===== src/rtl/dist_pkg.sv =====
// Shared constants, sqrt engine state encoding and a clog2 helper for the
// distance datapath (also used by dist_control_unit).
package dist_pkg;

  localparam int DEF_VARWIDTH = 32;
  localparam int DEF_LOGVEC   = 8;
  localparam int DEF_ACCWIDTH = 2*DEF_VARWIDTH + DEF_LOGVEC;
  localparam int DEF_OUTWIDTH = DEF_ACCWIDTH/2;

  typedef enum logic [1:0] {
    IDLE = 2'd0,
    CALC = 2'd1,
    DONE = 2'd2
  } sqrt_state_e;

  function automatic int clog2(input int v);
    int r;
    r = 0;
    while ((1 << r) < v) r++;
    return r;
  endfunction

endpackage


===== src/rtl/isqrt_seq.sv =====
// Iterative restoring integer square root: one result bit per cycle,
// two radicand bits consumed per step, MSB first.
module isqrt_seq
  import dist_pkg::*;
#(
  parameter int W  = DEF_ACCWIDTH,
  parameter int OW = W/2
) (
  input  logic          clk,
  input  logic          rst_n,
  input  logic          start,
  input  logic          abort,
  input  logic [W-1:0]  radicand,
  output logic [OW-1:0] root_out,
  output logic          done
);

  localparam int CW = (clog2(OW) < 1) ? 1 : clog2(OW);

  sqrt_state_e   state;
  logic [W-1:0]  rad;
  logic [OW+1:0] rem;
  logic [OW-1:0] root;
  logic [CW-1:0] cnt;

  logic [OW+1:0] rem_sh, trial, rem_nxt;
  logic [OW-1:0] root_nxt;
  logic          fits;

  // Remainder stays below 2^OW before each shift, so OW+2 bits hold the shifted value.
  always_comb begin
    rem_sh   = (rem << 2) | (OW+2)'(rad[W-1:W-2]);
    trial    = {root, 2'b01};
    fits     = (rem_sh >= trial);
    rem_nxt  = fits ? (rem_sh - trial) : rem_sh;
    root_nxt = {root[OW-2:0], fits};
  end

  always_ff @(posedge clk or negedge rst_n) begin
    if (!rst_n) begin
      state    <= IDLE;
      rad      <= '0;
      rem      <= '0;
      root     <= '0;
      cnt      <= '0;
      root_out <= '0;
      done     <= 1'b0;
    end else if (abort) begin
      state    <= IDLE;
      root_out <= '0;
      done     <= 1'b0;
    end else begin
      case (state)
        IDLE, DONE: begin
          if (start) begin
            rad   <= radicand;
            rem   <= '0;
            root  <= '0;
            cnt   <= CW'(OW-1);
            done  <= 1'b0;
            state <= CALC;
          end
        end
        CALC: begin
          rad  <= rad << 2;
          rem  <= rem_nxt;
          root <= root_nxt;
          cnt  <= cnt - CW'(1);
          if (cnt == '0) begin
            root_out <= root_nxt;
            done     <= 1'b1;
            state    <= DONE;
          end
        end
        default: state <= IDLE;
      endcase
    end
  end

endmodule


===== src/rtl/dist_acc_sqrt.sv =====
// Saturating sum-of-squares accumulator feeding a sequential square root;
// answers the Acc/Sqrt handshake of dist_control_unit.
module dist_acc_sqrt
  import dist_pkg::*;
#(
  parameter int VARWIDTH = DEF_VARWIDTH,
  parameter int LOGVEC   = DEF_LOGVEC,
  parameter int ACCWIDTH = 2*VARWIDTH + LOGVEC,
  parameter int OUTWIDTH = ACCWIDTH/2
) (
  input  logic                  clk,
  input  logic                  rst_n,
  input  logic                  EN_Acc,
  input  logic                  RST_Acc,
  input  logic                  PRE_Acc,
  input  logic [2*VARWIDTH-1:0] in_sq,
  input  logic                  EN_Sqrt,
  input  logic                  RST_Sqrt,
  output logic                  RDY_Acc,
  output logic                  RDY_Sqrt,
  output logic [ACCWIDTH-1:0]   acc_out,
  output logic                  acc_ovf,
  output logic [OUTWIDTH-1:0]   outval
);

  localparam int PADW = ACCWIDTH - 2*VARWIDTH;

  logic [ACCWIDTH-1:0] acc;
  logic [ACCWIDTH:0]   sum;

  assign sum     = {1'b0, acc} + {{(PADW+1){1'b0}}, in_sq};
  assign acc_out = acc;

  always_ff @(posedge clk or negedge rst_n) begin
    if (!rst_n) begin
      acc     <= '0;
      acc_ovf <= 1'b0;
      RDY_Acc <= 1'b0;
    end else if (RST_Acc) begin
      acc     <= '0;
      acc_ovf <= 1'b0;
      RDY_Acc <= 1'b0;
    end else if (PRE_Acc) begin
      acc     <= {{PADW{1'b0}}, in_sq};
      acc_ovf <= 1'b0;
      RDY_Acc <= 1'b1;
    end else if (EN_Acc) begin
      // Carry out pins the sum at full scale; the flag stays until the next clear/preset.
      acc     <= sum[ACCWIDTH] ? '1 : sum[ACCWIDTH-1:0];
      if (sum[ACCWIDTH]) acc_ovf <= 1'b1;
      RDY_Acc <= 1'b1;
    end
  end

  isqrt_seq #(.W(ACCWIDTH), .OW(OUTWIDTH)) u_isqrt (
    .clk      (clk),
    .rst_n    (rst_n),
    .start    (EN_Sqrt),
    .abort    (RST_Sqrt),
    .radicand (acc),
    .root_out (outval),
    .done     (RDY_Sqrt)
  );

endmodule


===== config.mk =====
export PLATFORM = asap7
export DESIGN_NAME = dist_acc_sqrt
export DESIGN_NICKNAME = d
export VERILOG_FILES = /design/src/rtl/dist_pkg.sv /design/src/rtl/isqrt_seq.sv /design/src/rtl/dist_acc_sqrt.sv
export SDC_FILE = /design/constraint.sdc
export NUM_CORES = 1
export LEC_CHECK = 0
export BUFFER_PORTS_ARGS = -buffer_cell BUFx2_ASAP7_75t_R
export CORE_UTILIZATION = 30
export CORNER = TC
export DETAILED_ROUTE_END_ITERATION = 10
export GPL_TIMING_DRIVEN = 0
export SYNTH_ARGS = -nofsm -noshare
export SYNTH_HDL_FRONTEND = slang
export SYNTH_SLANG_ARGS = --single-unit

===== constraint.sdc =====
# times in ps, capacitances in fF
create_clock -name clk -period 590 [get_ports clk]
set_input_delay 0 -clock clk [delete_from_list [all_inputs] [get_ports clk]]
set_output_delay 0 -clock clk [all_outputs]
set_load 2 [all_outputs]

==> results of run 1 <==
[cell usage after synthesis (24+ instances only)]
cell type / instances
AO221x1: 29
DFFASRHQNx1: 263
AO22x1: 27
XNOR2x2: 156
AND3x1: 92
AOI21x1: 26
NAND2x1: 118
NOR2x1: 24
OR2x2: 41
INVx1: 278
AO21x1: 324
OR3x1: 81
AO32x1: 80
OA211x2: 128
AND2x2: 213
OAI21x1: 40
MAJx2: 55
AND4x1: 27
OA21x2: 89
BUFx2: 125
OAI22x1: 67
[critical path, cell delays in order, from the launching register on]
cell	delay [ps]
DFFASRHQNx1	72
INVx1	31
NAND2x1	26
FAx1	30
MAJx2	40
OA211x2	38
OA21x2	30
OR3x1	43
AO32x2	53
OAI21x1	38
AND2x2	33
BUFx2	42
AO21x1	29
NAND2x1	9
BUFx2	18
AO32x1	28
[layout make-up]
| class | instances | area (um^2) |
|---|---|---|
| fillers | 5168 | 668 |
| multi-input cells | 1743 | 193 |
| flip-flops and latches | 263 | 99.7 |
| repair buffers | 397 | 30.3 |
| inverters | 294 | 13.1 |
| tie cells | 263 | 11.5 |
| plain buffers | 134 | 10.0 |
| well taps | 298 | 8.69 |
| clock buffers | 23 | 6.15 |
| clock inverters | 9 | 1.05 |
[state kept, by name (all words and copies together) (netlist names)]
name              cells
RDY_Acc               1
acc_out              72
acc_ovf               1
u_isqrt.cnt           6
u_isqrt.done          1
u_isqrt.rad          72
u_isqrt.rem          36
u_isqrt.root         36
u_isqrt.root_out     36
u_isqrt.state         2
[worst max path at each step]
stage                          start          end  cells past startpoint
final                     acc_out[0]  acc_out[19]                     15
after global routing      acc_out[0]  acc_out[34]                     15
after CTS                 acc_out[0]  acc_out[34]                     15
after detailed placement  acc_out[0]  acc_out[24]                     14
after global placement    acc_out[0]  acc_out[24]                     14
after floorplan           acc_out[0]  acc_out[35]                     14
[power by group through the flow]
stage	Clock [mW]	Sequential, mW	Combinational (mW)
after detailed placement	0	0.577	1.44
final	0.438	0.568	1.48
after CTS	0.443	0.568	1.47
after global placement	0	0.577	1.43
after floorplan	0	0.568	1.23
after global routing	0.458	0.573	1.54
[timing repair]
item | 4_1_cts | 5_1_grt
hold buffers | 216 | 0
hold endpoints to repair | 287 | 0
endpoints found under the setup margin | 0 | 7
setup buffers | 0 | 1
[logic make-up after synthesis]
kind of cell	count (synthesis)
adder cells (fa/ha/maj)	57
XOR/XNOR	181
AO/OA/AOI/OAI	872
buffers and inverters	428
AND/OR/NAND/NOR	633
flip-flops	263
other	1
[per-stage QoR]
step           worst slack [ps]  instance area (um^2)
6_report                   13.8                   373
5_1_grt                    4.49                   373
4_1_cts                    8.79                   373
3_5_place_dp               20.2                   350
3_3_place_gp               25.5                   349
2_1_floorplan              95.9                   327
[routing by layer]
layer | GRT usage (%) | vias up | wire (um)
M2 | 22.4 | 15300 | 3630
M7 | 0 | - | 0
M5 | 1.33 | 2 | 211
M1 | - | 9699 | -
M6 | 0 | 0 | 0
M4 | 2.32 | 163 | 1070
M3 | 18.5 | 1767 | 4510
==> impl_metrics.csv, run 1 <==
group,metric,value,unit
worst_setup_path,r2r_start,"acc_out[0]",
logic_synthesis,syn_area,316,um^2
cells_and_area,final_cell_mix,"BUFx2, AO21x1, INVx1",
cells_and_area,layout.nets,3187,
status,status,"finished clean",
clock_network,cts-root-buf,"BUFx8",
timing,layout_min_cycle_time,576,ps
clock_network,path_clk_slew,20,ps
timing,slew_viol_final,0,
clock_network,cts.sinks,263,
power,ir_drop,4.14,mV
power,switchingPower,999,uW
drt,drtAntennaViolNets,0,
drt,wirelength,9420,um
worst_setup_path,reg2reg_depth,15,
global_routing,grt_pass1_vias,23400,
worst_setup_path,arrival,662,ps
timing,max-slew-margin-rel,38.7,%
cells_and_area,area_growth,18.3,%
logic_synthesis,synthArstFlopShare,100,%
global_routing,gr-total-overflow,0,
power,p_clk_share,17.6,%
clock_network,cts_tree,"built",
logic_synthesis,ys_ff_latch,263,
placed_design,routabilityCongestion,0.607,
logic_synthesis,synth_xor_area_share,9.24,%
worst_setup_path,worstPathMaxFanout,10,
logic_synthesis,yosys.area_share.simple,18.2,%
global_routing,grt_max_degree,87,
worst_setup_path,rrSetupSlack,14,ps
worst_setup_path,r2r-end,"acc_out[19]",
worst_setup_path,cp-start-kind,"flop",
floorplanning,ios,182,
job,maxCapViolCount,0,
timing,worst_slew_pin_slew,196,ps
logic_synthesis,ys.flop_type,"DFFASRHQNx1",
logic_synthesis,yosysSeqAreaShare,31.6,%
logic_synthesis,post_synth_inst_count,2435,
drt,drt-pass1-iter-count,4,
timing,hold_viol,0,
placed_design,portBuffers,177,
cells_and_area,antenna_cells,0,
drt,vias,27000,
drt,viasPerCell,7.87,
worst_setup_path,cp.required,676,ps
power,total_leakage_power,278,nW
floorplanning,start_util,30.3,%
logic_synthesis,yosysWarningCount,1,
drt,avgRoutedWirePerCell,2.75,um
cells_and_area,final_cells,3424,
floorplanning,rows,119,
power,powerDensity,6660,mW/mm^2
clock_network,clk_latency,95,ps
logic_synthesis,synth_top_area_share,31.6,%
power,total_power,2.48,mW
clock_network,h-tree-depth,1,
logic_synthesis,synth_comb_area_leader,"compound AO/OA/AOI/OAI gates",
floorplanning,die_w,34.4,um
timing,finClkSkew,12.1,ps
logic_synthesis,syn_area_per_cell,0.130,um^2
logic_synthesis,yosys.area_share.adder,2.42,%
logic_synthesis,synth_area_leaders,"DFFASRHQNx1, AO21x1, XNOR2x2, AND2x2, OA211x2",
timing,fin_crit_sh,97.7,%
cells_and_area,drive_above_1_share,42.3,%
global_routing,grt_usage,9.17,%
power,combPwrFrac,59.5,%
timing,setup_viol,0,
timing,max_freq,1740,MHz
timing,rsz0062_at_grt,"false",
power,swShare,40.2,%
logic_synthesis,yosys.area.top_type,"DFFASRHQNx1",
clock_network,clock_path_buffers,3,
worst_setup_path,critPathKind,"reg2reg",
cells_and_area,layout_commonest_cell,"BUFx2",
logic_synthesis,synth-compound-area-share,31.2,%
power,p_int,1.48,mW
drt,drc,0,
floorplanning,die_h,34.4,um
placed_design,place_hpwl,7120,um
clock_network,numCtsBuffers,18,
logic_synthesis,synth_cell_types,49,
timing,fin_setup_tns,0,ps
timing,whs,4.22,ps
power,power.share.sequential,22.9,%
global_routing,grt_pass1_wl,13700,um
placed_design,dp_cells,3175,
cells_and_area,post-route-util,35.9,%
floorplanning,coreArea,0.00104,mm^2
drt,drt-initial-drc-count,622,
hold_path,min_path_type,"in2async",
worst_setup_path,end_kind,"flop",
floorplanning,die_area,0.00119,mm^2
Power figures use the tool's default switching activity.
==> inputs of run 2 (changes only) <==
- MAX_ROUTING_LAYER: unset -> M5
- SKIP_LAST_GASP: unset -> 1
==> run 2 against run 1 <==
Net effect:
- largest power group unchanged
- hold slack better by 0.14 ps
- maximum frequency shrank 0.31%
- setup slack got worse by 1.8 ps
- routed wire length is 0.18% higher
- largest cell class unchanged
==> impl_metrics.csv, run 2 (synthesis gave the netlist of run 1 again) <==
group,metric,value,unit
status,status,"finished clean",
floorplanning,die_h,34.4,um
timing,fin_setup_tns,0,ps
power,ir_drop,4.15,mV
worst_setup_path,arrival,664,ps
timing,layout_min_cycle_time,578,ps
timing,timing.final.ws_setup,12.0,ps
power,total_leakage_power,278,nW
cells_and_area,fill_cells,5168,
clock_network,clock_path_buffers,3,
placed_design,portBuffers,177,
floorplanning,die_area,0.00119,mm^2
timing,rsz0062_at_grt,"false",
floorplanning,ios,182,
timing,hold_viol,0,
global_routing,grt_pass1_wl,13700,um
cells_and_area,final_cell_mix,"BUFx2, AO21x1, INVx1",
worst_setup_path,cp-start-kind,"flop",
timing,whs,4.36,ps
timing,finClkSkew,11.5,ps
floorplanning,rows,119,
placed_design,routabilityCongestion,0.677,
hold_path,min_path_type,"in2async",
clock_network,numCtsBuffers,18,
drt,vias,26900,
worst_setup_path,cp.required,676,ps
cells_and_area,layout.nets,3187,
power,powerDensity,6650,mW/mm^2
floorplanning,start_util,30.3,%
worst_setup_path,end_kind,"flop",
cells_and_area,regArea,99.7,um^2
placed_design,dp_cells,3175,
drt,wl_m2,3740,um
clock_network,path_clk_slew,20,ps
cells_and_area,post-route-util,35.9,%
clock_network,cts-root-buf,"BUFx8",
clock_network,h-tree-depth,1,
timing,setup_viol,0,
placed_design,place_ws,20.0,ps
global_routing,gr-total-overflow,0,
clock_network,cts_tree,"built",
cells_and_area,layout_commonest_cell,"BUFx2",
drt,drt-pass1-iter-count,4,
global_routing,grt_pass1_vias,23400,
timing,max-slew-margin-rel,40.3,%
drt,drc,0,
drt,wirelength,9430,um
cells_and_area,area_growth,18.3,%
drt,drtAntennaViolNets,0,
drt,avgRoutedWirePerCell,2.75,um
worst_setup_path,r2r_start,"acc_out[0]",
drt,route.m4.wl,965,um
cells_and_area,multi_input_area,193,um^2
cells_and_area,antenna_cells,0,
placed_design,place_hpwl,7120,um
timing,worst_slew_pin_slew,191,ps
floorplanning,coreArea,0.00104,mm^2
cells_and_area,final_cells,3424,
clock_network,clk_latency,95,ps
clock_network,cts.sinks,263,
drt,drt-initial-drc-count,645,
worst_setup_path,worstPathMaxFanout,10,
job,maxCapViolCount,0,
worst_setup_path,critPathKind,"reg2reg",
timing,slew_viol_final,0,
cells_and_area,drive_above_1_share,42.3,%
worst_setup_path,startpoint,"acc_out[0]",
global_routing,grt_usage,11.9,%
floorplanning,die_w,34.4,um
timing,fin_crit_sh,98.0,%
drt,dr_wl_m3,4520,um
drt,viasPerCell,7.86,
global_routing,grt_max_degree,87,
timing,max_freq,1730,MHz
==> run 2: cell counts in the layout (fill, tap and decap cells not counted) <==
Identical to the previous run, type by type.
==> run 2: final timing paths <==
kind / end / slack, ps / cells past startpoint
setup reg to reg: acc_out[19] / 12 / 15
max in group asynchronous: acc_out[47] / 455 / 7
hold / removal: u_isqrt.done / 4 / 6
hold reg to reg: u_isqrt.cnt[2] / 56 / 1
setup / recovery: acc_out[19] / 12 / 15
min in group clk: acc_out[37] / 4 / 6
==> run 2: metrics by stage <==
step	total power, mW	area [um^2]
3_3_place_gp	2.01	349
5_1_grt	2.57	373
3_5_place_dp	2.01	350
2_1_floorplan	1.80	327
6_report	2.48	373
4_1_cts	2.48	373
==> run 2: critical path, stage by stage, from the launching register on <==
cell and delay (ps):
DFFASRHQNx1 72, INVx1 30, NAND2x1 26, FAx1 30, MAJx2 39, OA211x2 38
OA21x2 30, OR3x1 43, AO32x2 54, OAI21x1 38, AND2x2 33, BUFx2 41
AO21x1 29, NAND2x1 9, BUFx2 18, AO32x1 28
==> run 2: routing by layer <==
layer / vias to the layer above / GRT usage, % / share of wire [%]
M3: 1694 / 18.6 / 48
M4: 154 / 1.91 / 10
M2: 15400 / 22.7 / 40
M7: - / - / 0
M1: 9698 / - / -
M6: 0 / - / 0
M5: 0 / 1.29 / 2.2
==> run 2: area by class of cell <==
class / instances / area share (%)
multi-input combinational: 1743 / 51.6
sequential: 263 / 26.7
timing repair buffer: 397 / 8.10
inverter: 294 / 3.52
tie: 263 / 3.08
buffer: 134 / 2.69
tap: 298 / 2.33
clock buffer: 23 / 1.65
clock inverter: 9 / 0.281
==> run 2: report_power, final <==
group | switching [mW] | internal (mW)
Sequential | 0.0678 | 0.500
Clock | 0.212 | 0.226
Combinational | 0.718 | 0.759
==> run 2: repair_timing <==
item,in CTS,in global routing
endpoints found under the hold margin,288,0
setup buffers,0,1
setup endpoints to repair,0,7
hold buffers,216,0
==> inputs of run 3 (changes only) <==
- BUFFER_PORTS_ARGS: -buffer_cell BUFx2_ASAP7_75t_R -> unset
- DONT_BUFFER_PORTS: unset -> 1
==> run 3 against run 2 <==
Net effect:
- cell area decreased by 1.1%
- the run now ends with hold timing unresolved
- hold slack got worse by 4.8 ps
- count of clock-buffer cells in the layout increased by 1
- highest routed layer unchanged
- sequential power about the same
- clock skew decreased by 1.6 ps
- largest cell class unchanged
- first-iteration DRC count increased by 5.3%
==> impl_metrics.csv, run 3 (synthesis gave the netlist of run 1 again) <==
group,metric,value,unit
cells_and_area,post-route-util,35.4,%
placed_design,place_hpwl,7040,um
cells_and_area,fill_cells,5140,
drt,wl_m2,3600,um
worst_setup_path,crit_path_max_incr_delay,74,ps
job,maxCapViolCount,0,
floorplanning,die_w,34.4,um
worst_setup_path,end_kind,"flop",
floorplanning,die_h,34.4,um
worst_setup_path,critPathSlowestCell,"DFFASRHQNx1",
hold_path,min_path_type,"in2async",
timing,fin_setup_tns,0,ps
clock_network,h-tree-depth,1,
timing,rsz0062_at_grt,"false",
timing,setup_viol,0,
cells_and_area,area_growth,16.9,%
global_routing,grt_max_degree,151,
floorplanning,coreArea,0.00104,mm^2
timing,max-slew-margin-rel,8.44,%
drt,dr_wl_m3,4630,um
placed_design,routabilityCongestion,0.673,
global_routing,grt_pass1_vias,23400,
worst_setup_path,cp-start-kind,"flop",
power,ir_drop,5.56,mV
worst_setup_path,startpoint,"acc_out[0]",
floorplanning,die_area,0.00119,mm^2
worst_setup_path,r2r_start,"acc_out[0]",
cells_and_area,drive_above_1_share,41.3,%
global_routing,grt_pass1_wl,14000,um
placed_design,place_ws,11.0,ps
worst_setup_path,critPathKind,"reg2reg",
worst_setup_path,crit_top_cell,"OA21x2",
floorplanning,ios,182,
drt,vias,26800,
global_routing,grt_usage,12.3,%
cells_and_area,layout_commonest_cell,"BUFx2",
timing,hold_viol,1,
worst_setup_path,worstPathMaxFanout,10,
drt,viasPerCell,7.94,
timing,finClkSkew,9.93,ps
status,failed_checks,"hold timing",
clock_network,path_clk_slew,21,ps
clock_network,cts.sinks,263,
timing,slew_viol_final,0,
floorplanning,rows,119,
cells_and_area,final_cell_mix,"BUFx2, AO21x1, INVx1",
drt,avgRoutedWirePerCell,2.87,um
power,powerDensity,6720,mW/mm^2
cells_and_area,layout.nets,3134,
floorplanning,start_util,30.3,%
worst_setup_path,path_cells,"INVx2 -> NAND2x1 -> FAx1 -> MAJx2 -> OA211x2 -> OA21x2 -> OR3x1 -> AO32x1 -> OAI21x1 -> NAND3x2 -> BUFx6f -> BUFx3 -> OA21x2 -> BUFx2 -> AO21x1",
timing,worst_slew_pin_slew,293,ps
timing,timing.final.ws_setup,13.0,ps
drt,wirelength,9680,um
clock_network,clk_latency,94,ps
drt,route.m4.wl,1180,um
drt,drt-pass1-iter-count,4,
cells_and_area,antenna_cells,0,
drt,drc,0,
timing,layout_min_cycle_time,577,ps
status,status,"finished with violations",
global_routing,gr-total-overflow,0,
worst_setup_path,cp.required,676,ps
clock_network,cts-root-buf,"BUFx8",
timing,max_freq,1730,MHz
timing,fin_crit_sh,97.8,%
clock_network,numCtsBuffers,18,
clock_network,clock_path_buffers,3,
timing,whs,-0.441,ps
drt,drt-initial-drc-count,679,
drt,drtAntennaViolNets,0,
placed_design,portBuffers,0,
worst_setup_path,arrival,663,ps
clock_network,cts_tree,"built",
power,total_leakage_power,271,nW
==> run 3: changes by cell type in the layout (fill, tap and decap cells not counted), sizes merged <==
| cell | previous run | this run |
|---|---|---|
| BUF | 554 | 502 |
| CKINVDC | 1 | 0 |
==> run 3: layout make-up <==
cell class	instances	area [um^2]	share of cell area [%]
sequential	263	99.7	27.0
timing repair buffer	344	26.0	7.05
tie	263	11.5	3.12
buffer	134	10.0	2.72
clock buffer	24	6.46	1.75
inverter	294	13.1	3.56
tap	298	8.69	2.35
multi-input combinational	1743	193	52.2
clock inverter	8	0.700	0.190
==> run 3: where the power goes <==
part	switching (mW)	leakage, nW	internal [mW]	total [mW]
logic	0.712	219	0.752	1.46
registers	0.0672	40.9	0.500	0.568
clock network	0.212	10.8	0.235	0.447
total	0.991	271	1.49	2.48
==> run 3: worst paths after layout <==
| check | slack (ps) | cells after the start | to |
|---|---|---|---|
| min reg2reg | 56 | 1 | u_isqrt.cnt[2] |
| min in group clk | 5 | 6 | u_isqrt.cnt[2] |
| max | 13 | 15 | acc_out[62] |
| max reg2reg | 13 | 15 | acc_out[62] |
| min | -0.4 | 6 | u_isqrt.state[0] |
| max in group asynchronous | 450 | 7 | acc_out[44] |
==> run 3: layer usage <==
layer,up-vias,share of wire (%),track usage [%]
M3,1808,48,19.1
M2,15200,37,22.2
M5,0,2.9,1.76
M1,9591,-,-
M4,177,12,2.81
M7,-,0,-
M6,0,0,-
==> run 3: worst max-delay path, delay by kind of cell (launching register included) <==
family	cells	cell delay, ps
DFF	1	74
adders and majority gates	2	69
AOI/OAI and AO/OA	6	214
buffers and inverters	4	108
and+or+nand+nor	3	94
==> run 3: per-stage QoR <==
step / std cells / power, mW / instance area (um^2)
2_1_floorplan: 2697 / 1.80 / 327
3_3_place_gp: 2995 / 1.96 / 336
3_5_place_dp: 2996 / 1.97 / 336
4_1_cts: 3367 / 2.47 / 368
5_1_grt: 3371 / 2.57 / 369
6_report: 3371 / 2.48 / 369
==> run 3: repair_timing <==
item                       in CTS  in global routing
setup buffers                   0                  1
setup endpoints to repair       0                 24
hold endpoints to repair      397                  2
hold buffers                  339                  2
